This run uses the IHP SG13G2 PDK with a modified .lib file. The gates' delay, capacitance and power values were changed, so the results differ from those of the original IHP SG13G2. The other PDK files (.lef, .gds, wire RC) are unchanged.

**src/rtl/acc_counter_pkg.sv**
```systemverilog
// ============================================================================
// Module   : acc_counter_pkg
// Brief    : Shared types for the access counter bank (FSM states, port names)
// Revision : 1.0
// ============================================================================
`default_nettype none

package acc_counter_pkg;

  localparam int unsigned DEFAULT_NB_PORTS = 11;

  typedef enum logic [1:0] {
    IDLE    = 2'd0,
    CAPTURE = 2'd1,
    DUMP    = 2'd2
  } acc_state_e;

  // Energy categories in dump order: off-chip, on-chip write, on-chip read.
  typedef enum logic [3:0] {
    PORT_ACT_IN_OFFCHIP  = 4'd0,
    PORT_ACT_OUT_OFFCHIP = 4'd1,
    PORT_WEIGHTS_OFFCHIP = 4'd2,
    PORT_ACT_IN_WR       = 4'd3,
    PORT_ACT_OUT_WR      = 4'd4,
    PORT_WEIGHTS_WR      = 4'd5,
    PORT_FIFO_WR         = 4'd6,
    PORT_ACT_IN_RD       = 4'd7,
    PORT_ACT_OUT_RD      = 4'd8,
    PORT_WEIGHTS_RD      = 4'd9,
    PORT_FIFO_RD         = 4'd10
  } acc_port_e;

endpackage

`default_nettype wire

```
**src/rtl/saturating_accumulator.sv**
```systemverilog
// ============================================================================
// Module   : saturating_accumulator
// Brief    : One saturating event counter with a sticky overflow flag
// Revision : 1.0
// ============================================================================
`default_nettype none

module saturating_accumulator #(
  parameter int COUNT_WIDTH    = 32,
  parameter int WORD_CNT_WIDTH = 4
) (
  input  logic                      clk,
  input  logic                      rst_in,
  input  logic                      clear,
  input  logic                      inc_en,
  input  logic [WORD_CNT_WIDTH-1:0] inc_words,
  output logic [COUNT_WIDTH-1:0]    count,
  output logic                      overflow
);

  localparam int SUM_W = COUNT_WIDTH + 1;

  logic [COUNT_WIDTH-1:0] count_q, count_d;
  logic                   overflow_q, overflow_d;
  logic [SUM_W-1:0]       sum;

  always_comb begin
    sum        = {1'b0, count_q} + SUM_W'(inc_words);
    count_d    = count_q;
    overflow_d = overflow_q;
    if (clear) begin
      count_d    = '0;
      overflow_d = 1'b0;
    end else if (inc_en) begin
      // Carry out of the widened sum means the true total no longer fits.
      if (sum[COUNT_WIDTH]) begin
        count_d    = '1;
        overflow_d = 1'b1;
      end else begin
        count_d = sum[COUNT_WIDTH-1:0];
      end
    end
  end

  always_ff @(posedge clk) begin
    if (rst_in) begin
      count_q    <= '0;
      overflow_q <= 1'b0;
    end else begin
      count_q    <= count_d;
      overflow_q <= overflow_d;
    end
  end

  assign count    = count_q;
  assign overflow = overflow_q;

endmodule

`default_nettype wire

```
**src/rtl/access_counter_bank.sv**
```systemverilog
// ============================================================================
// Module   : access_counter_bank
// Brief    : Per-port saturating access counters with snapshot-and-dump readout
// Revision : 1.0
// ============================================================================
`default_nettype none

module access_counter_bank
  import acc_counter_pkg::*;
#(
  parameter int NB_PORTS       = DEFAULT_NB_PORTS,
  parameter int COUNT_WIDTH    = 32,
  parameter int WORD_CNT_WIDTH = 4,
  localparam int PORT_W        = (NB_PORTS > 1) ? $clog2(NB_PORTS) : 1
) (
  input  logic                               clk,
  input  logic                               rst_in,
  input  logic                               enable,
  input  logic                               clear,
  input  logic [NB_PORTS-1:0]                access_strobe,
  input  logic [NB_PORTS*WORD_CNT_WIDTH-1:0] access_words,
  input  logic                               snapshot_req,
  output logic                               busy,
  output logic                               dump_valid,
  input  logic                               dump_ready,
  output logic [PORT_W-1:0]                  dump_port,
  output logic [COUNT_WIDTH-1:0]             dump_count,
  output logic                               dump_last,
  output logic [NB_PORTS-1:0]                overflow
);

  localparam logic [PORT_W-1:0] LAST_PORT = PORT_W'(NB_PORTS - 1);

  logic [COUNT_WIDTH-1:0] live_count [NB_PORTS];
  logic [COUNT_WIDTH-1:0] shadow_q   [NB_PORTS];
  logic [COUNT_WIDTH-1:0] shadow_d   [NB_PORTS];

  acc_state_e             state_q, state_d;
  logic [PORT_W-1:0]      port_q, port_d, port_nxt;
  logic [COUNT_WIDTH-1:0] dump_count_q, dump_count_d;
  logic                   valid_q, valid_d;
  logic                   last_q, last_d;
  logic                   busy_q, busy_d;

  generate
    for (genvar p = 0; p < NB_PORTS; p++) begin : g_port
      saturating_accumulator #(
        .COUNT_WIDTH    (COUNT_WIDTH),
        .WORD_CNT_WIDTH (WORD_CNT_WIDTH)
      ) u_acc (
        .clk       (clk),
        .rst_in    (rst_in),
        .clear     (clear),
        .inc_en    (enable & access_strobe[p]),
        .inc_words (access_words[p*WORD_CNT_WIDTH +: WORD_CNT_WIDTH]),
        .count     (live_count[p]),
        .overflow  (overflow[p])
      );
    end
  endgenerate

  always_comb begin
    state_d      = state_q;
    port_d       = port_q;
    dump_count_d = dump_count_q;
    valid_d      = valid_q;
    last_d       = last_q;
    busy_d       = busy_q;
    shadow_d     = shadow_q;
    port_nxt     = port_q + PORT_W'(1);

    case (state_q)
      IDLE: begin
        if (snapshot_req) begin
          // Sampling the live registers on the accepting edge keeps a
          // same-cycle clear or increment out of the snapshot.
          state_d  = CAPTURE;
          busy_d   = 1'b1;
          shadow_d = live_count;
        end
      end
      CAPTURE: begin
        state_d      = DUMP;
        valid_d      = 1'b1;
        port_d       = '0;
        dump_count_d = shadow_q[0];
        last_d       = (NB_PORTS == 1);
      end
      DUMP: begin
        if (dump_ready) begin
          if (last_q) begin
            state_d = IDLE;
            valid_d = 1'b0;
            last_d  = 1'b0;
            busy_d  = 1'b0;
            port_d  = '0;
          end else begin
            port_d       = port_nxt;
            dump_count_d = shadow_q[port_nxt];
            last_d       = (port_nxt == LAST_PORT);
          end
        end
      end
      default: state_d = IDLE;
    endcase
  end

  always_ff @(posedge clk) begin
    if (rst_in) begin
      state_q      <= IDLE;
      port_q       <= '0;
      dump_count_q <= '0;
      valid_q      <= 1'b0;
      last_q       <= 1'b0;
      busy_q       <= 1'b0;
      for (int i = 0; i < NB_PORTS; i++) shadow_q[i] <= '0;
    end else begin
      state_q      <= state_d;
      port_q       <= port_d;
      dump_count_q <= dump_count_d;
      valid_q      <= valid_d;
      last_q       <= last_d;
      busy_q       <= busy_d;
      shadow_q     <= shadow_d;
    end
  end

  assign busy       = busy_q;
  assign dump_valid = valid_q;
  assign dump_port  = port_q;
  assign dump_count = dump_count_q;
  assign dump_last  = last_q;

endmodule

`default_nettype wire

```
**config.mk**
```make
export PLATFORM = ihp-sg13g2
export DESIGN_NAME = access_counter_bank
export DESIGN_NICKNAME = d
export VERILOG_FILES = /design/src/rtl/acc_counter_pkg.sv /design/src/rtl/saturating_accumulator.sv /design/src/rtl/access_counter_bank.sv
export SDC_FILE = /design/constraint.sdc
export NUM_CORES = 2
export LEC_CHECK = 0
export BUFFER_PORTS_ARGS = -buffer_cell sg13g2_buf_2
export CAP_MARGIN = 30
export CORE_MARGIN = 20
export CORE_UTILIZATION = 62
export DETAILED_ROUTE_END_ITERATION = 8
export LIB_FILES = /design/modified/sg13g2_stdcell_typ_1p20V_25C.lib
export PLACE_DENSITY = 0.93
export SLEW_MARGIN = 20
export SYNTH_ARGS = -nofsm -noshare
export SYNTH_HDL_FRONTEND = slang
export SYNTH_SLANG_ARGS = --single-unit
```
**constraint.sdc**
```tcl
create_clock -name clk -period 2.53 [get_ports clk]
set_clock_uncertainty 0.1 [all_clocks]
set_input_delay 0 -clock clk [delete_from_list [all_inputs] [get_ports clk]]
set_output_delay 0 -clock clk [all_outputs]
set_load 0.02 [all_outputs]
```
**ihp-sg13g2_excerpts/config.mk**
```make
# Some lines of ihp-sg13g2/config.mk
# The design's config.mk overrides what is set with ?=.
export DONT_USE_CELLS += \
sg13g2_lgcp_1 \
sg13g2_sighold \
sg13g2_slgcp_1 \
sg13g2_dfrbp_2
export MIN_ROUTING_LAYER    ?= Metal2
export MAX_ROUTING_LAYER    ?= Metal5
```
**ihp-sg13g2_excerpts/tech.lef**
```lef
# Some lines of ihp-sg13g2/lef/sg13g2_tech.lef
LAYER Metal2
  TYPE ROUTING ;
  DIRECTION VERTICAL ;
  PITCH 0.48 ;
  WIDTH 0.20 ;
END Metal2
LAYER Metal3
  TYPE ROUTING ;
  DIRECTION HORIZONTAL ;
  PITCH 0.42 ;
  WIDTH 0.20 ;
END Metal3
LAYER Metal4
  TYPE ROUTING ;
  DIRECTION VERTICAL ;
  PITCH 0.48 ;
  WIDTH 0.20 ;
END Metal4
LAYER Metal5
  TYPE ROUTING ;
  DIRECTION HORIZONTAL ;
  PITCH 0.42 ;
  WIDTH 0.20 ;
END Metal5
# Some lines of ihp-sg13g2/lef/sg13g2_stdcell.lef
SITE CoreSite
  CLASS CORE ;
  SIZE 0.48 BY 3.78 ;
END CoreSite
```
**ihp-sg13g2_excerpts/setRC.tcl**
```tcl
# Some lines of ihp-sg13g2/setRC.tcl
# Resistance in kohm and capacitance in pF, per um of wire. Final timing uses extracted values instead.
set_layer_rc -layer Metal2 -resistance 2.53519E-03 -capacitance 1.69121E-04
set_layer_rc -layer Metal3 -resistance 1.54329E-03 -capacitance 1.82832E-04
set_layer_rc -layer Metal4 -resistance 6.31424E-04 -capacitance 1.66454E-04
set_layer_rc -layer Metal5 -resistance 6.84051E-04 -capacitance 8.57431E-05
set_wire_rc -signal -resistance 2.07259E-03 -capacitance 1.73072E-04
set_wire_rc -clock -resistance 2.48603E-03 -capacitance 1.44812E-04
```
**ihp-sg13g2_excerpts/modified/cells.lib**
```liberty
/* Modified .lib (not the original IHP SG13G2 values) */
/* An excerpt, not the whole library; the values are the modified ones that the flow read. It holds,
   for a selection of cell families, the type with the most total area after synthesis. It also
   covers part of the worst setup path after layout. Delay tables are given for some arcs of that
   path, cut to the rows and columns near its slews and loads. Of an arc's conditions, only those
   that set its delay on the path are kept. The other tables are samples, cut to their first index
   points. Everything else is left out. */
/* /design/modified/sg13g2_stdcell_typ_1p20V_25C.lib (modified) */
library (sg13g2_stdcell_typ_1p20V_25C) {
  delay_model : table_lookup;
  capacitive_load_unit (1,pf);
  leakage_power_unit : "1pW";
  time_unit : "1ns";
  voltage_unit : "1V";
  nom_voltage : 1.2;
  power_lut_template (POWER_7x7ds1) {
    variable_1 : input_transition_time;
    variable_2 : total_output_net_capacitance;
  }
  lu_table_template (TIMING_DELAY_7x7ds1) {
    variable_1 : input_net_transition;
    variable_2 : total_output_net_capacitance;
  }
  power_lut_template (passive_POWER_7x1ds1) {
    variable_1 : input_transition_time;
  }
  cell (sg13g2_a21oi_1) {
    area : 9.072;
    cell_leakage_power : 78.9891;
    pin (Y) {
      direction : "output";
      function : "!((A1*A2)+B1)";
      max_capacitance : 0.3;
      internal_power () {
        related_pin : "B1";
        rise_power (POWER_7x7ds1) {
          index_1 ("0.0186, 0.0966");
          index_2 ("0.001, 0.0234");
          values ( \
            "0.00277802, 0.0033323", \
            "0.00270439, 0.00302401" \
          );
        }
      }
    }
    pin (A1) {
      direction : "input";
      capacitance : 0.00262211;
    }
    pin (A2) {
      direction : "input";
      capacitance : 0.00265306;
    }
    pin (B1) {
      direction : "input";
      capacitance : 0.00250411;
    }
  }
  cell (sg13g2_a221oi_1) {
    area : 14.5152;
    pin (Y) {
      direction : "output";
      function : "!((A1*A2)+(B1*B2)+C1)";
      max_capacitance : 0.3;
      timing () {
        related_pin : "C1";
        timing_sense : negative_unate;
        timing_type : combinational;
        when : "(!A1 * !A2 * B1 * !B2)";
        cell_rise (TIMING_DELAY_7x7ds1) {
          index_1 ("0.0186, 0.0966, 0.174");
          index_2 ("0.001, 0.0234");
          values ( \
            "0.0869946, 0.325876", \
            "0.127604, 0.372057", \
            "0.156288, 0.417913" \
          );
        }
      }
    }
    pin (A1) {
      direction : "input";
      capacitance : 0.0025809;
    }
    pin (A2) {
      direction : "input";
      capacitance : 0.00261215;
    }
    pin (B1) {
      direction : "input";
      capacitance : 0.00254434;
    }
    pin (B2) {
      direction : "input";
      capacitance : 0.00262791;
    }
    pin (C1) {
      direction : "input";
      capacitance : 0.00248463;
    }
  }
  cell (sg13g2_and4_1) {
    area : 14.5152;
    cell_leakage_power : 60.7636;
    pin (X) {
      direction : "output";
      function : "(A*B*C*D)";
      max_capacitance : 0.3;
      timing () {
        related_pin : "A";
        timing_sense : positive_unate;
        timing_type : combinational;
        cell_rise (TIMING_DELAY_7x7ds1) {
          index_1 ("0.0186, 0.0966, 0.174");
          index_2 ("0.001, 0.0234");
          values ( \
            "0.112645, 0.194683", \
            "0.142421, 0.225139", \
            "0.166741, 0.250366" \
          );
        }
      }
    }
    pin (A) {
      direction : "input";
      capacitance : 0.00194321;
    }
    pin (B) {
      direction : "input";
      capacitance : 0.00204655;
    }
    pin (C) {
      direction : "input";
      capacitance : 0.00204278;
    }
    pin (D) {
      direction : "input";
      capacitance : 0.0020493;
    }
  }
  cell (sg13g2_buf_1) {
    area : 7.2576;
    cell_leakage_power : 51.849;
    pin (X) {
      direction : "output";
      function : "A";
      max_capacitance : 0.3;
      timing () {
        related_pin : "A";
        timing_sense : positive_unate;
        timing_type : combinational;
        cell_rise (TIMING_DELAY_7x7ds1) {
          index_1 ("0.0966, 0.174");
          index_2 ("0.0234, 0.039, 0.0648");
          values ( \
            "0.147736, 0.190946, 0.262043", \
            "0.169071, 0.2122, 0.283416" \
          );
        }
      }
    }
    pin (A) {
      direction : "input";
      capacitance : 0.00169754;
    }
  }
  cell (sg13g2_buf_2) {
    area : 9.072;
    pin (X) {
      direction : "output";
      function : "A";
      max_capacitance : 0.6;
      timing () {
        related_pin : "A";
        timing_sense : positive_unate;
        timing_type : combinational;
        cell_rise (TIMING_DELAY_7x7ds1) {
          index_1 ("0.0966, 0.174, 0.3294");
          index_2 ("0.0468, 0.078");
          values ( \
            "0.163076, 0.206356", \
            "0.188525, 0.231871", \
            "0.22742, 0.27006" \
          );
        }
      }
    }
    pin (A) {
      direction : "input";
      capacitance : 0.00196444;
    }
  }
  cell (sg13g2_dfrbpq_1) {
    area : 48.9888;
    cell_leakage_power : 357.361;
    pin (Q) {
      direction : "output";
      function : "IQ";
      max_capacitance : 0.3;
      timing () {
        related_pin : "CLK";
        timing_sense : non_unate;
        timing_type : rising_edge;
        cell_rise (TIMING_DELAY_7x7ds1) {
          index_1 ("0.0186, 0.0966");
          index_2 ("0.0234, 0.039, 0.0648");
          values ( \
            "0.41431, 0.495311, 0.629708", \
            "0.485643, 0.566861, 0.700588" \
          );
        }
      }
    }
    pin (CLK) {
      direction : "input";
      capacitance : 0.00243732;
      internal_power () {
        rise_power (passive_POWER_7x1ds1) {
          index_1 ("0.0186, 0.0966");
          values ( \
            "0.0108259, 0.0104473" \
          );
        }
      }
    }
    pin (D) {
      direction : "input";
      capacitance : 0.00124927;
    }
    pin (RESET_B) {
      direction : "input";
      capacitance : 0.00447626;
    }
    ff (IQ,IQN) {
      clear : "RESET_B'";
      clocked_on : "CLK";
      next_state : "D";
    }
  }
  cell (sg13g2_inv_1) {
    area : 5.4432;
    cell_leakage_power : 33.3917;
    pin (Y) {
      direction : "output";
      function : "!(A)";
      max_capacitance : 0.3;
      timing () {
        related_pin : "A";
        timing_sense : negative_unate;
        timing_type : combinational;
        cell_rise (TIMING_DELAY_7x7ds1) {
          index_1 ("0.0186, 0.0966");
          index_2 ("0.001, 0.0234");
          values ( \
            "0.0224155, 0.0925376", \
            "0.0434184, 0.138843" \
          );
        }
      }
    }
    pin (A) {
      direction : "input";
      capacitance : 0.00235131;
    }
  }
  cell (sg13g2_mux4_1) {
    area : 38.1024;
    cell_leakage_power : 292.934;
    pin (X) {
      direction : "output";
      function : "(A0*(!S0*!S1))+(A1*(S0*!S1))+(A2*(!S0*S1))+(A3*(S0*S1))";
      max_capacitance : 0.3;
      timing () {
        related_pin : "A0";
        timing_sense : positive_unate;
        timing_type : combinational;
        cell_rise (TIMING_DELAY_7x7ds1) {
          index_1 ("0.0186, 0.0966");
          index_2 ("0.001, 0.0234");
          values ( \
            "0.137493, 0.217175", \
            "0.170446, 0.250263" \
          );
        }
      }
    }
    pin (A0) {
      direction : "input";
      capacitance : 0.00217027;
    }
    pin (A1) {
      direction : "input";
      capacitance : 0.0021526;
    }
    pin (A2) {
      direction : "input";
      capacitance : 0.00216922;
    }
    pin (A3) {
      direction : "input";
      capacitance : 0.00221739;
    }
    pin (S0) {
      direction : "input";
      capacitance : 0.00643405;
    }
    pin (S1) {
      direction : "input";
      capacitance : 0.00391408;
    }
  }
  cell (sg13g2_nand2_1) {
    area : 7.2576;
    cell_leakage_power : 48.7474;
    pin (Y) {
      direction : "output";
      function : "!(A*B)";
      max_capacitance : 0.3;
      timing () {
        related_pin : "A";
        timing_sense : negative_unate;
        timing_type : combinational;
        cell_rise (TIMING_DELAY_7x7ds1) {
          index_1 ("0.0186, 0.0966");
          index_2 ("0.001, 0.0234, 0.039");
          values ( \
            "0.0231724, 0.0885975, 0.132698", \
            "0.0445797, 0.132103, 0.177777" \
          );
        }
      }
      internal_power () {
        related_pin : "B";
        rise_power (POWER_7x7ds1) {
          index_1 ("0.0186, 0.0966");
          index_2 ("0.001, 0.0234");
          values ( \
            "0.00237851, 0.00255841", \
            "0.00219249, 0.00239242" \
          );
        }
      }
    }
    pin (A) {
      direction : "input";
      capacitance : 0.00204901;
    }
    pin (B) {
      direction : "input";
      capacitance : 0.00211447;
    }
  }
  cell (sg13g2_nor3_1) {
    area : 9.072;
    cell_leakage_power : 40.8862;
    pin (Y) {
      direction : "output";
      function : "!(A+B+C)";
      max_capacitance : 0.3;
      timing () {
        related_pin : "C";
        timing_sense : negative_unate;
        timing_type : combinational;
        cell_rise (TIMING_DELAY_7x7ds1) {
          index_1 ("0.0186, 0.0966, 0.174");
          index_2 ("0.001, 0.0234, 0.039");
          values ( \
            "0.0571688, 0.266139, 0.408218", \
            "0.0831251, 0.296733, 0.439369", \
            "0.100254, 0.328273, 0.470583" \
          );
        }
        cell_fall (TIMING_DELAY_7x7ds1) {
          index_1 ("0.0966, 0.174, 0.3294, 0.6408");
          index_2 ("0.001, 0.0234, 0.039");
          values ( \
            "0.0493203, 0.124221, 0.161904", \
            "0.0622027, 0.159938, 0.204197", \
            "0.0782062, 0.213096, 0.270272", \
            "0.0978897, 0.290331, 0.368495" \
          );
        }
      }
    }
    pin (A) {
      direction : "input";
      capacitance : 0.00210769;
    }
    pin (B) {
      direction : "input";
      capacitance : 0.00211558;
    }
    pin (C) {
      direction : "input";
      capacitance : 0.00202913;
    }
  }
  cell (sg13g2_o21ai_1) {
    area : 9.072;
    cell_leakage_power : 51.9224;
    pin (Y) {
      direction : "output";
      function : "!((A1+A2)*B1)";
      max_capacitance : 0.3;
      timing () {
        related_pin : "A1";
        timing_sense : negative_unate;
        timing_type : combinational;
        cell_fall (TIMING_DELAY_7x7ds1) {
          index_1 ("0.174, 0.3294, 0.6408");
          index_2 ("0.001, 0.0234");
          values ( \
            "0.155503, 0.356896", \
            "0.192843, 0.44037", \
            "0.238034, 0.568232" \
          );
        }
      }
    }
    pin (A1) {
      direction : "input";
      capacitance : 0.00246123;
    }
    pin (A2) {
      direction : "input";
      capacitance : 0.00243864;
    }
    pin (B1) {
      direction : "input";
      capacitance : 0.00234303;
    }
  }
  cell (sg13g2_or4_1) {
    area : 14.5152;
    cell_leakage_power : 50.8847;
    pin (X) {
      direction : "output";
      function : "(A+B+C+D)";
      max_capacitance : 0.3;
      timing () {
        related_pin : "A";
        timing_sense : positive_unate;
        timing_type : combinational;
        cell_rise (TIMING_DELAY_7x7ds1) {
          index_1 ("0.0186, 0.0966, 0.174");
          index_2 ("0.001, 0.0234, 0.039");
          values ( \
            "0.0790335, 0.160513, 0.21221", \
            "0.129437, 0.210738, 0.262452", \
            "0.164267, 0.247013, 0.298538" \
          );
        }
      }
    }
    pin (A) {
      direction : "input";
      capacitance : 0.00227731;
    }
    pin (B) {
      direction : "input";
      capacitance : 0.00219749;
    }
    pin (C) {
      direction : "input";
      capacitance : 0.00216866;
    }
    pin (D) {
      direction : "input";
      capacitance : 0.00209642;
    }
  }
  cell (sg13g2_tiehi) {
    area : 7.2576;
    cell_leakage_power : 26.1297;
    pin (L_HI) {
      direction : "output";
      function : "1";
    }
  }
  cell (sg13g2_xnor2_1) {
    area : 14.5152;
    cell_leakage_power : 130.494;
    pin (Y) {
      direction : "output";
      function : "!(A^B)";
      max_capacitance : 0.3;
      timing () {
        related_pin : "A";
        timing_sense : non_unate;
        timing_type : combinational;
        cell_rise (TIMING_DELAY_7x7ds1) {
          index_1 ("0.0186, 0.0966, 0.174");
          index_2 ("0.001, 0.0234");
          values ( \
            "0.0603797, 0.206921", \
            "0.090951, 0.242627", \
            "0.109942, 0.273467" \
          );
        }
      }
    }
    pin (A) {
      direction : "input";
      capacitance : 0.00489096;
    }
    pin (B) {
      direction : "input";
      capacitance : 0.00442683;
    }
  }
}
```
Results with the modified .lib:
# Word level (Yosys, flattened, before mapping)
# Cells that the tools add are included.
# totals
ff_bits	756
input_bits	61
out_inout_bits	50
word_cells	124
# op_classes
addsub	12
magnitude_cmp	1
eq_ne	7
muxes	32
bitwise_logic	12
n_reduce_logical	21
# op_table
operator	count
2-to-1 mux 32 bit	15
adder 32 x 4 -> 33 bit	11
binary-select mux 32 bit (select 4 bit)	1
case mux 32 bit (2 select lines)	1
AND reduction 2 bit	13
AND 1 bit	11
AND reduction 3 bit	3
2-to-1 mux 4 bit	2
!= test 2 bit (second input constant)	4
case mux 4 bit (2 select lines)	1
2-to-1 mux 2 bit	3
case mux 1 bit (2 select lines)	3
case mux 2 bit (3 select lines)	1
>= comparator 5 bit (second input constant)	1
2-to-1 mux 1 bit	5
NOT 4 -> 5 bit	1
adder 4 x 1 -> 4 bit (second input constant)	1
equality test 4 bit (second input constant)	1
AND reduction 4 bit	1
nonzero test 2 bit	2
equality test 2 x 1 -> 1 bit (second input constant)	1
equality test 2 bit (second input constant)	1
logical NOT 2 bit	1
OR reduction 2 bit	1

# Longest topological paths before layout
# depth
word_depth	8
ltp_mapped	13

# Cells and area by module
# Synthesis repeated with hierarchy kept, for this count alone.
# unflattened
hier_cells	4507
area_unflattened_um2	74556.3
# modules_own_cells
module	n_inst	cells_each	area_each_um2	seq_area_each_um2
access_counter_bank	1	2130	36154.0	19252.6
saturating_accumulator at g_port[0].u_acc ...	10	217	3498.0	1616.6
saturating_accumulator at g_port[9].u_acc	1	207	3421.9	1616.6

# Worst setup path after synthesis
# No wires, ideal clock.
# synth_path
kind	register to register
from	reg g_port[6].u_acc.count_q[16]
to	reg g_port[6].u_acc.count_q[1]
arrival_ps	1600
required_ps	2186
slack_ps	587
stages_incl_launch_ff	12
synth_period_minus_slack_ps	1943
path_cell_list	dfrbpq_1 buf_8 nand4_1 buf_1 or4_1 buf_4 or4_1 buf_4 o21ai_1 buf_2 o21ai_1 a21oi_1
# synth_via
elab_chain_len	2
# synth_rtl
item	line_no	text
start, declared	saturating_accumulator.sv:23	logic [COUNT_WIDTH-1:0] count_q, count_d;
start signal, assigned	saturating_accumulator.sv:50	count_q <= count_d;
adder 32 x 4 -> 33 bit	saturating_accumulator.sv:28	sum = {1'b0, count_q} + SUM_W'(inc_words);
2-to-1 mux 32 bit	saturating_accumulator.sv:36	if (sum[COUNT_WIDTH]) begin
# No other way between the ends.
# A chain may end at the register's enable or synchronous reset.

# Worst setup path in the final report
# layout_path
from	reg port_q[0], in the netlist dump_port[0]
to	reg dump_count_q[20], in the netlist dump_count[20]
# layout_via
elab_chain_len	8
# layout_rtl
item	line_no	text
start, declared	access_counter_bank.sv:39	logic [PORT_W-1:0] port_q, port_d, port_nxt;
start signal, assigned	access_counter_bank.sv:119	port_q <= port_d;
adder 4 x 1 -> 4 bit	access_counter_bank.sv:70	port_nxt = port_q + PORT_W'(1);
NOT 4 -> 5 bit (implied by the code)	access_counter_bank.sv:99	dump_count_d = shadow_q[port_nxt];
binary-select mux 32 bit (select 4 bit)	access_counter_bank.sv:99	
2-to-1 mux 32 bit (implied by the code) (2 in a row)	access_counter_bank.sv:99	
2-to-1 mux 32 bit	access_counter_bank.sv:91	if (last_q) begin
2-to-1 mux 32 bit	access_counter_bank.sv:90	if (dump_ready) begin
case mux 32 bit (2 select lines)	access_counter_bank.sv:72	case (state_q)
end signal, assigned	access_counter_bank.sv:120	dump_count_q <= dump_count_d;
end, declared	access_counter_bank.sv:40	logic [COUNT_WIDTH-1:0] dump_count_q, dump_count_d;
# No other way between the ends. The select of a mux whose other input is x is not followed.

# Use of the excerpt's cells after synthesis
# synth_cells_by_type
cell	count	total_area_um2
dfrbpq_1	756	37035.5
nand2_1	954	6923.8
a21oi_1	656	5951.2
buf_1	562	4078.8
o21ai_1	208	1887.0
nor3_1	206	1868.8
buf_2	189	1714.6
mux4_1	44	1676.5
xnor2_1	115	1669.2
a221oi_1	75	1088.6
and4_1	67	972.5
inv_1	124	675.0
or4_1	32	464.5
tiehi	1	7.3
types not in the excerpt (25)	1127	13077.1
total	5116	79090.5

# Slew, load and delay along the final worst setup path
# Loads are pin plus wire capacitance. Wire resistance can move a delay away from a plain table lookup.
# layout_launch
kind	register to register
launch_clock_arrival_ns	0.3131
# layout_arcs
cell	arc	edge_in_out	wire_delay_in_ns	input_slew_ns	fanout	load_pF	cell_delay_ns
dfrbpq_1	CLK -> Q	rise -> rise	0.0000	0.0259	7	0.0333	0.4720
buf_2	A -> X	rise -> rise	0.0004	0.2623	8	0.0597	0.2266
buf_1	A -> X	rise -> rise	0.0021	0.1279	8	0.0399	0.2017
buf_1	A -> X	rise -> rise	0.0004	0.1660	8	0.0352	0.1990
a21oi_1	B1 -> Y	rise -> fall	0.0008	0.1479	1	0.0148	0.1548
a221oi_1	C1 -> Y	fall -> rise	0.0004	0.1532	1	0.0123	0.2785
nor3_1	C -> Y	rise -> fall	0.0002	0.3091	1	0.0127	0.1440
nor3_1	C -> Y	fall -> rise	0.0003	0.1053	1	0.0168	0.2371
o21ai_1	A1 -> Y	rise -> fall	0.0004	0.2534	1	0.0059	0.2237
# layout_capture
arrival_ns	2.4556
required_ns	2.4678
slack_ns	0.0122

Results with the modified .lib:
==> results.json <==
{
  "status": "finished with violations",
  "violations": "max-fanout violations",
  "synth.avg_cell_area_um2": 15.5,
  "core.rowCount": 93,
  "place_area_um2": 81200,
  "synth.area.top_cells": "dfrbpq_1 (47%), nand2_1 (8.8%), a21oi_1 (7.5%)",
  "start_kind": "flop",
  "path_cells": "buf_2 > buf_1 > buf_1 > a21oi_1 > a221oi_1 > nor3_1 > nor3_1 > o21ai_1",
  "via_per_inst": 7.02,
  "holdWs_ps": 49.0,
  "slew_viol_final": 0,
  "wl_per_cell_um": 32.5,
  "core-area_um2": 125000,
  "drv_fanout": 1,
  "synthToLayoutAreaGrowth_pct": 10.4,
  "cp.arrival_ps": 2460,
  "cp.required_ps": 2470,
  "grt_pass1_wl_um": 280000,
  "fp.dieH_um": 397,
  "powerDensity_nw_per_um2": 293,
  "rsz0062_at_grt": "yes",
  "htree_levels": 4,
  "power_frac_seq": 0.624,
  "synthDominantCellAreaShare": 0.468,
  "cts_root_buf": "buf_16",
  "synth_area_leader_cell": "dfrbpq_1",
  "ant_nets": 0,
  "cpLargestDelayFamily": "compound AO/OA/AOI/OAI gates",
  "tap_cells": 0,
  "cts.clk_slew.worst_paths_ps": 30,
  "finalNonFillerCells": 5795,
  "critPathSlowestCell": "dfrbpq_1",
  "dieArea_um2": 158000,
  "num-nets-final": 5855,
  "fin_crit_ps": 2520,
  "initial_core_util": 0.631,
  "layout-drive-gt1-share": 0.0571,
  "p_leak_nw": 1470,
  "numCtsBuffers": 112,
  "ys_ff_latch": 756,
  "syn_area_um2": 79100,
  "pin_count": 111,
  "grt_max_degree": 17,
  "first_pass_iters": 6,
  "crit_buf_inv": 3,
  "drt_wl_total_um": 188000,
  "yosys_warnings": 1,
  "fin_area_um2": 87300,
  "dpl.hpwl_um": 133000,
  "wl_metal4_um": 25200,
  "maxCapViolCount": 0,
  "total_power_mw": 25.6,
  "drc": 0,
  "cp-end-kind": "flop",
  "worstMarginPinSlew_ps": 704,
  "synth.most_common_cell": "nand2_1",
  "io_buffers": 110,
  "synth_ff_type": "dfrbpq_1",
  "fin_setup_tns_ps": 0,
  "hold_violations": 0,
  "maxSlewHeadroom": 0.719,
  "place.gp.congestion": 0.574,
  "hp-class": "in -> reg",
  "wl_metal2_um": 85500,
  "worstSetupPathType": "reg -> reg",
  "slowest_delay_ps": 470,
  "synth_commonest_cells": "nand2_1 (954), dfrbpq_1 (756), a21oi_1 (656), buf_1 (562), nand3_1 (211)",
  "grt_usage": 0.149,
  "p_sw_mw": 3.96,
  "crit_path_max_fanout": 8,
  "fillers": 5116,
  "fin_util": 0.697,
  "pre_cts_slack_ps": 120,
  "synth_cells": 5116,
  "metal3_length_um": 76300,
  "fmax_mhz": 397,
  "dr_total_vias": 40700,
  "dpl.cell_count": 5605,
  "ir_drop_mv": 11.7,
  "combPwrFrac": 0.036,
  "p_int_mw": 21.6,
  "ys_seq_area_frac": 0.468,
  "diodes": 0,
  "period_share": 0.995,
  "swShare": 0.155,
  "drt_iter0_drc": 4307,
  "first_global_vias": 37600,
  "clock-sinks": 756,
  "clkPwrFrac": 0.340,
  "grt_overflow_total": 0,
  "clk_latency_ps": 330,
  "netlist-cell-type-count": 39,
  "fp.dieW_um": 397,
  "setup_slack_ps": 12.2,
  "antenna_found_initial": 0,
  "clockBufferDepth": 3,
  "setup-violations-final": 0,
  "cts_tree": "built"
}
registers in the layout, summed over array words and instances, names as in the netlist:
name,count
state_q,2
dump_last,1
dump_valid,1
busy,1
g_port.u_acc.overflow,11
dump_port,4
dump_count,32
g_port.u_acc.count,352
shadow_q,352
cells in the final DEF (no fill, tap or decap), types with 3 or more instances in the layout:
| cell type | instances |
|---|---|
| a221oi_1 | 75 |
| and4_1 | 67 |
| nand2b_1 | 45 |
| nor4_2 | 29 |
| and3_1 | 52 |
| nand2_1 | 954 |
| nor3_2 | 13 |
| nand3_1 | 211 |
| a21oi_2 | 17 |
| buf_2 | 147 |
| dlygate4sd3_1 | 42 |
| nor2b_1 | 30 |
| nand3b_1 | 13 |
| buf_16 | 113 |
| a21o_1 | 15 |
| mux2_1 | 50 |
| or2_1 | 30 |
| xnor2_1 | 115 |
| xor2_1 | 53 |
| nor4_1 | 73 |
| nand4_1 | 114 |
| or4_1 | 32 |
| or3_1 | 5 |
| o21ai_1 | 208 |
| nor2_1 | 138 |
| dfrbpq_1 | 753 |
| dfrbpq_2 | 3 |
| a21oi_1 | 653 |
| tiehi | 756 |
| buf_1 | 483 |
| mux4_1 | 44 |
| nor2_2 | 4 |
| a22oi_1 | 28 |
| nor3_1 | 205 |
| and2_1 | 96 |
| inv_1 | 124 |
layer usage:
layer	up-vias	track usage	share of wire
Metal1	18400	-	-
Metal2	18900	0.370	0.45
Metal3	3232	0.215	0.41
Metal4	190	0.0305	0.13
Metal5	-	0.000900	0.0067
final timing paths:
kind / end / slack [ps] / cells past startpoint / startpoint
worst max register to register: dump_count[20] / 10 / 8 / dump_port[0]
worst min-delay path: g_port[4].u_acc.count[1] / 50 / 3 / access_strobe[4]
worst max-delay path: dump_count[20] / 10 / 8 / dump_port[0]
worst min register to register: g_port[8].u_acc.overflow / 390 / 2 / g_port[8].u_acc.overflow
worst reg2reg max path: cells and delay by family (launching register included):
kind / cells / stage delay (ps)
AND/OR/NAND/NOR: 2 / 380
AO/OA/AOI/OAI: 3 / 660
buffers and inverters: 3 / 630
flip-flops: 1 / 470
cell type report:
type	count	area (µm²)	area share
clock inverter	2	14.5	0.000166
clock buffer	113	5130	0.0587
inverter	124	675	0.00773
timing repair buffer	672	5520	0.0633
multi-input combinational	3372	33500	0.383
sequential	756	37000	0.424
tie	756	5490	0.0628
power by group through the flow:
| stage | Combinational, mW | Clock [mW] | Sequential (mW) |
|---|---|---|---|
| after floorplan | 0.551 | 0 | 16.1 |
| after global placement | 0.756 | 0 | 16.1 |
| after detailed placement | 0.786 | 0 | 16.1 |
| after CTS | 0.847 | 8.63 | 16.0 |
| after global routing | 1.01 | 9.05 | 16.0 |
| final | 0.926 | 8.71 | 16.0 |
what timing repair did:
action                                  CTS  global route
hold buffers                             42             0
gates resized for setup                   1            12
endpoints found under the setup margin    1            79
pin swaps                                 2            23
setup buffers                             1            32
hold endpoints to repair                 47             0
cell families (layout without fill, tap and decap cells):
kind of cell / count (synthesis) / count (layout) / synth area share
other cells: 1 / 756 / 0.0000918
compound gates: 996 / 996 / 0.122
simple gates: 2114 / 2114 / 0.237
buf+inv: 987 / 911 / 0.109
mux: 94 / 94 / 0.0327
flops: 756 / 756 / 0.468
xor+xnor: 168 / 168 / 0.0308
(Power assumes the default switching activity.)
